$ cat config.mk
export PLATFORM = asap7
export DESIGN_NAME = uart_rx_frame
export DESIGN_NICKNAME = d
export VERILOG_FILES = /design/src/rtl/uart_rx_frame.sv
export SDC_FILE = /design/constraint.sdc
export NUM_CORES = 1
export LEC_CHECK = 0
export BUFFER_PORTS_ARGS = -buffer_cell BUFx2_ASAP7_75t_R
export CORE_ASPECT_RATIO = 1.25
export CORE_UTILIZATION = 60
export CORNER = TC
export DETAILED_ROUTE_END_ITERATION = 12
export PLACE_DENSITY_LB_ADDON = 0.25
export SETUP_SLACK_MARGIN = 5.0
export SKIP_LAST_GASP = 1
export SLEW_MARGIN = 20
export SYNTH_ARGS = -nofsm -noshare
export SYNTH_HDL_FRONTEND = slang
export SYNTH_SLANG_ARGS = --single-unit
$ cat constraint.sdc
# times in ps, capacitances in fF
create_clock -name clk -period 690 [get_ports clk]
set_input_delay 138 -clock clk [delete_from_list [all_inputs] [get_ports clk]]
set_output_delay 138 -clock clk [all_outputs]
set_load 5 [all_outputs]
$ cat src/rtl/uart_rx_frame.sv
// uart_rx_frame: 8N1 UART receiver with 3-sample majority vote and frame-error status
module uart_rx_frame #(
    parameter int CLK_FREQ = 50_000_000,
    parameter int BAUD     = 9600,
    parameter int BIT_CNT  = CLK_FREQ / BAUD,
    parameter int MID      = BIT_CNT / 2
) (
    input  logic       clk,
    input  logic       rst,
    input  logic       data_in,
    output logic [7:0] rx_data,
    output logic       rx_done,
    output logic       frame_err,
    output logic       rx_busy
);
    localparam int CW = $clog2(BIT_CNT);

    typedef enum logic [1:0] {IDLE, START, DATA, STOP} state_t;

    state_t        state, nxt;
    logic          s1, s2, h;
    logic [CW-1:0] cnt;
    logic [2:0]    idx;
    logic [1:0]    smp;
    logic [7:0]    sh, data_q;
    logic          ferr_q;
    logic          start_edge, wrap, res, maj;

    assign start_edge = h & ~s2;
    assign wrap       = cnt == CW'(BIT_CNT - 1);
    assign res        = cnt == CW'(MID + 1);
    assign maj        = (smp[1] & smp[0]) | (smp[1] & s2) | (smp[0] & s2);
    assign rx_busy    = state != IDLE;
    // The strobe and its status are driven while the stop bit is resolved, so the byte is valid in the strobe cycle
    assign rx_done    = (state == STOP) & res;
    assign rx_data    = rx_done ? sh : data_q;
    assign frame_err  = rx_done ? ~maj : ferr_q;

    // Two-flop synchroniser plus history flop; idle-high reset avoids a false start edge
    always_ff @(posedge clk or negedge rst) begin
        if (!rst) {s1, s2, h} <= 3'b111;
        else      {s1, s2, h} <= {data_in, s1, s2};
    end

    // State register
    always_ff @(posedge clk or negedge rst) begin
        if (!rst) state <= IDLE;
        else      state <= nxt;
    end

    // Next state: glitch abort in START, bit index walk in DATA, leave STOP at mid-bit
    always_comb begin
        nxt = state;
        case (state)
            IDLE:    nxt = start_edge ? START : IDLE;
            START:   nxt = (res && maj) ? IDLE : (wrap ? DATA : START);
            DATA:    nxt = (wrap && idx == 3'd7) ? STOP : DATA;
            STOP:    nxt = res ? IDLE : STOP;
            default: nxt = IDLE;
        endcase
    end

    // Bit timing, sampling, byte assembly and held output registers
    always_ff @(posedge clk or negedge rst) begin
        if (!rst) begin
            cnt    <= '0;
            idx    <= '0;
            smp    <= '0;
            sh     <= '0;
            data_q <= '0;
            ferr_q <= 1'b0;
        end else begin
            cnt <= (state == IDLE || nxt == IDLE || wrap) ? '0 : cnt + 1'b1;
            if (cnt == CW'(MID - 1)) smp[1] <= s2;
            if (cnt == CW'(MID)) smp[0] <= s2;
            if (state == START) idx <= '0;
            if (state == DATA && res) sh[idx] <= maj;
            if (state == DATA && wrap) idx <= idx + 1'b1;
            if (rx_done) begin
                data_q <= sh;
                ferr_q <= ~maj;
            end
        end
    end
endmodule
==> out/metrics.csv, run 1 <==
stage,metric,value,unit
status,outcome,finished clean,
timing,fmax,1.89,GHz
clocking,htreeDepth,2,
clocking,root_buffer,BUFx2,
final_layout,nNetsFinal,255,
timing,fin_skew,6.45,ps
critical_path,crit_arrival,393,ps
clocking,cts_tree,done,
logic_synthesis,synth_cell_types,28,
power,swShare,35.9,%
logic_synthesis,yosysWarningCount,1,
timing,tightestPinTransition,181,ps
worst_hold_path,hold_depth,1,
critical_path,path_class,reg -> out,
placed_design,port_buffers,13,
job,cap_viol_max_count,0,
power,sequentialPowerShare,46.7,%
placed_design,gp_congestion,0.527,
floorplan,die_area,82.8,um^2
clocking,cts_buffers,5,
worst_hold_path,hold_path.class,reg -> reg,
routing,drtPass1Iterations,2,
routing,first_iter_violations,69,
final_layout,area_growth,15.1,%
timing,whs,44.7,ps
routing,detail_route.vias_per_cell,6.53,
floorplan,die_h,9.93,um
global_route,grt_pass1_vias,1868,
global_route,gr-total-overflow,0,
timing,finalHoldViolations,0,
global_route,grt_start_max_net_pins,41,
timing,finalSetupTns,0,ps
logic_synthesis,syn_inst,200,
timing,fin_crit,531,ps
power,p_clk_share,32.8,%
worst_hold_path,min_from,s1,
final_layout,mostFrequentLayoutCells,"DFFASRHQNx1 (40), TIEHIx1 (40), INVx1 (20)",
routing,wl_per_cell,1.63,um
global_route,grt_usage,8.12,%
routing,ant_nets,0,
routing,drc_errors,0,
timing,final-setup-viol-count,0,
power,powerDensity,3510,nW/um^2
timing,fin_crit_sh,76.9,%
clocking,cts.sinks,40,
floorplan,initial_utilization,61.5,%
power,power.internal,0.0781,mW
floorplan,ios,14,
routing,dr_total_vias,2032,
clocking,clk_latency,55,ps
logic_synthesis,ys_seq_area_share,50.3,%
critical_path,rr_startpoint,state[0],
final_layout,drive_gt1_share,24.1,%
power,p_comb_share,20.5,%
critical_path,reg2reg_depth,5,
timing,slew_violations,0,
clocking,clk_path_buf_depth,2,
critical_path,rrSetupSlack,355,ps
clocking,ctsHoldBuffers,0,
critical_path,worst_ep_required_time,552,ps
global_route,grt_pass1_wl,849,um
clocking,cts_resized,0,
timing,rsz0062_at_grt,false,
timing,slew_headroom,43.5,%
floorplan,fp.coreArea,49.0,um^2
placed_design,dpl.hpwl,383,um
clocking,post_cts.repair.setup_buffers,0,
critical_path,critical_path.startpoint_type,flip-flop,
worst_hold_path,hold-path-endpoint,s2,
routing,wirelength,507,um
critical_path,critPathCaptureType,output pin,
critical_path,reg2reg_to,sh[6],
final_layout,num_antenna_cells,0,
clocking,clk_pin_slew,39,ps
floorplan,rows,29,
logic_synthesis,synth_area_per_cell,0.151,um^2
floorplan,die_w,8.34,um
critical_path,worstPathMaxFanout,12,
logic_synthesis,syn_area,30.2,um^2
power,ir_worst_vdd,859,uV
power,switchingPower,0.0438,mW
logic_synthesis,ys_ff_latch,40,
power,leakage,23.8,nW
==> cells by family after synthesis <==
| group | count (synthesis) | synth area share (%) |
|---|---|---|
| and+or+nand+nor | 95 | 30.1 |
| adders and majority gates | 1 | 0.435 |
| AOI/OAI and AO/OA | 31 | 11.6 |
| buffers and inverters | 27 | 4.83 |
| other | 1 | 0.145 |
| DFF | 40 | 50.3 |
| xor gates and xnor gates | 5 | 2.71 |
==> synth_stat cells (all sizes together) <==
cell type,instances,share of area [%]
OR2,5,1.4
AND2,19,5.5
MAJ,1,0.43
OA21,10,3.4
OA33,1,0.48
AO21,2,0.58
AO32,1,0.39
BUF,7,1.9
NOR3,3,1.6
AND3,11,3.2
DFFASRHQN,40,50
NOR2,5,1.4
OR4,5,1.7
AOI21,8,3.1
OR3,14,4.1
XNOR2,3,1.6
AND4,10,3.4
XOR2,2,1.1
AND5,2,0.77
OAI22,1,0.48
NAND2,12,3.5
TIEHI,1,0.14
AO22,1,0.43
INV,20,2.9
OAI21,7,2.7
OR5,9,3.5
==> per-stage QoR <==
stage | instances | utilization (%) | setup WS, ps | power [mW] | area, um^2
2_1_floorplan | 239 | - | 264 | 0.0811 | 31.9
3_3_place_gp | 303 | 69.2 | 229 | 0.0827 | 33.9
3_5_place_dp | 303 | 69.2 | 226 | 0.0832 | 33.9
4_1_cts | 311 | 70.8 | 160 | 0.122 | 34.7
5_1_grt | 311 | 70.8 | 145 | 0.126 | 34.7
6_report | 311 | 70.8 | 159 | 0.122 | 34.7
==> final cells by class <==
cell class	instances	area, um^2
clock buffer	7	0.714
clock inverter	1	0.0729
fill	292	14.3
inverter	20	0.875
multi-input combinational	132	13.5
sequential	40	15.2
tap	58	1.69
tie	40	1.75
timing repair buffer	13	0.948
==> metal layers <==
layer / wire [um] / global-route usage, %
M6: 0 / 0
M5: 12 / 2.64
M2: 168 / 15.6
M4: 31 / 2.15
M7: 0 / 0
M3: 294 / 18.8
==> power groups by stage <==
stage | registers, mW | logic [mW] | clock network [mW]
2_1_floorplan | 0.0548 | 0.0263 | 0
3_3_place_gp | 0.0581 | 0.0246 | 0
3_5_place_dp | 0.0585 | 0.0247 | 0
4_1_cts | 0.0569 | 0.0249 | 0.0399
5_1_grt | 0.0574 | 0.0264 | 0.0418
6_report | 0.0570 | 0.0250 | 0.0399
==> critical path, cell delays in order, from the launching register on <==
cell and delay, ps:
DFFASRHQNx1 82, NAND2x1 17, OR5x1 63, OR5x1 85, AND2x2 39, AOI21x1 15
BUFx2 33
==> flip-flops by register name (all words and copies together), names as in the netlist <==
register	cells
sh	8
s1	1
state	2
data_q	8
idx	3
ferr_q	1
cnt	13
smp	2
h	1
s2	1
==> worst max-delay path by stage <==
stage	from	end	slack [ps]
5_1_grt	cnt[8]	rx_data[0]	145
6_report	cnt[7]	rx_data[0]	159
3_3_place_gp	cnt[7]	rx_data[0]	229
2_1_floorplan	cnt[8]	rx_data[1]	264
3_5_place_dp	cnt[8]	rx_data[0]	226
4_1_cts	cnt[7]	rx_data[0]	160
(Power assumes the default switching activity.)
==> run 2: changes to the inputs <==
==> constraint.sdc (replaced) <==
# times in ps, capacitances in fF
create_clock -name clk -period 533 [get_ports clk]
set_input_delay 106.6 -clock clk [delete_from_list [all_inputs] [get_ports clk]]
set_output_delay 106.6 -clock clk [all_outputs]
set_load 5 [all_outputs]
==> out/metrics.csv, run 2 (synthesis gave the netlist of run 1 again) <==
stage,metric,value,unit,change
status,outcome,finished clean,,unchanged
timing,fin_crit_sh,93.7,%,
routing,dr_total_vias,2018,,was 2032
clocking,htreeDepth,2,,unchanged
global_route,grt_pass1_vias,1924,,was 1868
critical_path,path_class,reg -> out,,unchanged
timing,setup_ws,33.7,ps,was 159 ps
job,cap_viol_max_count,0,,unchanged
routing,detail_route.vias_per_cell,6.49,,was 6.53
global_route,grt_pass1_wl,856,um,was 849 um
timing,tightestPinTransition,175,ps,was 181 ps
floorplan,initial_utilization,61.5,%,unchanged
timing,slew_headroom,45.5,%,was 43.5%
critical_path,critPathCaptureType,output pin,,unchanged
final_layout,regMostFlops,cnt,,unchanged
clocking,clk_path_buf_depth,2,,unchanged
floorplan,die_h,9.93,um,unchanged
critical_path,crit_path_max_incr_delay,85,ps,about the same
routing,wl_per_cell,1.62,um,was 1.63 um
power,leakage,23.7,nW,was 23.8 nW
power,powerDensity,4410,nW/um^2,was 3510 nW/um^2
floorplan,ios,14,,unchanged
timing,fin_crit,499,ps,
final_layout,area_growth,14.9,%,was 15.1%
floorplan,die_w,8.34,um,unchanged
placed_design,dp_slack,99.3,ps,was 226 ps
floorplan,fp.coreArea,49.0,um^2,unchanged
critical_path,cpMostUsedCell,OR5x1,,unchanged
critical_path,startpoint,cnt[7],,unchanged
final_layout,drive_gt1_share,24.1,%,unchanged
final_layout,largest_reg_flops,13,,unchanged
clocking,cts.sinks,40,,unchanged
global_route,grt_usage,8.19,%,was 8.12%
power,ir_worst_vdd,1200,uV,was 859 uV
critical_path,crit_end,rx_data[7],,was rx_data[0]
critical_path,critical_path.startpoint_type,flip-flop,,unchanged
routing,drc_errors,0,,unchanged
critical_path,slowest_stage,OR5x1,,unchanged
timing,whs,46.1,ps,was 44.7 ps
critical_path,path_cells,"NAND2x1, OR5x1, OR5x1, AND2x2, AOI21x1, BUFx2",,unchanged
routing,drtPass1Iterations,3,,was 2
routing,ant_nets,0,,unchanged
floorplan,rows,29,,unchanged
routing,m2Wirelength,171,um,was 168 um
critical_path,rr_startpoint,cnt[7],,was state[0]
floorplan,die_area,82.8,um^2,unchanged
critical_path,crit_family,simple AND/OR/NAND/NOR gates,,unchanged
clocking,root_buffer,BUFx2,,unchanged
timing,slew_violations,0,,unchanged
routing,wl_m4,30,um,was 31 um
worst_hold_path,hold_depth,1,,unchanged
final_layout,mostFrequentLayoutCells,"DFFASRHQNx1 (40), TIEHIx1 (40), INVx1 (20)",,unchanged
timing,final-setup-viol-count,0,,unchanged
placed_design,port_buffers,13,,unchanged
timing,fmax,2.00,GHz,
clocking,post_cts.repair.setup_buffers,0,,unchanged
timing,finalHoldViolations,0,,unchanged
final_layout,nNetsFinal,256,,was 255
global_route,gr-total-overflow,0,,unchanged
routing,wirelength,504,um,was 507 um
critical_path,path_buf_inv,1,,unchanged
final_layout,nFillCells,290,,was 292
clocking,cts_buffers,5,,unchanged
placed_design,dpl.hpwl,378,um,was 383 um
final_layout,num_antenna_cells,0,,unchanged
timing,fin_skew,5.26,ps,was 6.45 ps
critical_path,rrSetupSlack,207,ps,was 355 ps
placed_design,gp_congestion,0.528,,was 0.527
critical_path,worst_ep_required_time,426,ps,was 552 ps
clocking,clk_latency,53,ps,was 55 ps
clocking,cts_resized,0,,unchanged
global_route,grt_start_max_net_pins,41,,unchanged
critical_path,reg2reg_to,data_q[7],,was sh[6]
critical_path,crit_arrival,393,ps,about the same
routing,first_iter_violations,83,,was 69
clocking,clk_pin_slew,35,ps,was 39 ps
critical_path,reg2reg_depth,5,,unchanged
timing,rsz0062_at_grt,false,,unchanged
routing,dr_wl_m3,288,um,was 294 um
final_layout,top_regs,"cnt (13), data_q (8), sh (8)",,unchanged
critical_path,cp_num_cells,6,,unchanged
clocking,ctsHoldBuffers,0,,unchanged
timing,finalSetupTns,0,ps,unchanged
critical_path,worstPathMaxFanout,12,,unchanged
worst_hold_path,hold_path.class,reg -> reg,,unchanged
clocking,cts_tree,done,,unchanged
==> run 2: power breakdown <==
part / switching [mW] / total [mW] / internal [mW]
clock network: 0.0271 / 0.0464 / 0.0193
registers: 0.00945 / 0.0721 / 0.0626
logic: 0.0184 / 0.0344 / 0.0160
==> run 2: how the worst min path moves through the flow <==
stage | start | end | slack, ps
after global routing | data_in | s1 | 45
after CTS | s1 | s2 | 46
after detailed placement | s1 | s2 | 48
after global placement | s1 | s2 | 47
final | s1 | s2 | 46
after floorplan | s1 | s2 | 47
==> run 2: routing by layer <==
layer / share of wire, % / up-vias / track usage (%)
M7: 0 / - / 0
M6: 0 / 0 / 0
M4: 6.0 / 15 / 2.15
M2: 34 / 1163 / 15.7
M3: 57 / 75 / 19.1
M5: 2.6 / 0 / 2.64
M1: - / 765 / -
==> run 2: worst register-to-register path: cells and delay by family, from the launching register on <==
| family | cells | stage delay [ps] |
|---|---|---|
| AOI/OAI and AO/OA | 1 | 17 |
| and+or+nand+nor | 4 | 208 |
| DFF | 1 | 81 |
==> run 2: through the flow <==
stage	power (mW)	util [%]	instances	instance area [um^2]
finish	0.153	70.7	311	34.7
global route	0.158	70.7	311	34.7
CTS	0.153	70.7	311	34.7
detailed placement	0.108	69.4	304	34.0
global placement	0.108	69.4	304	34.0
floorplan	0.105	-	239	31.9
==> run 2: cell type report <==
cell class / instances / area, um^2 / area share [%]
clock buffers: 7 / 0.642 / 1.85
multi-input cells: 132 / 13.5 / 39.0
flip-flops and latches: 40 / 15.2 / 43.8
well taps: 58 / 1.69 / 4.88
tie cells: 40 / 1.75 / 5.05
repair buffers: 14 / 1.04 / 2.99
inverters: 20 / 0.875 / 2.52
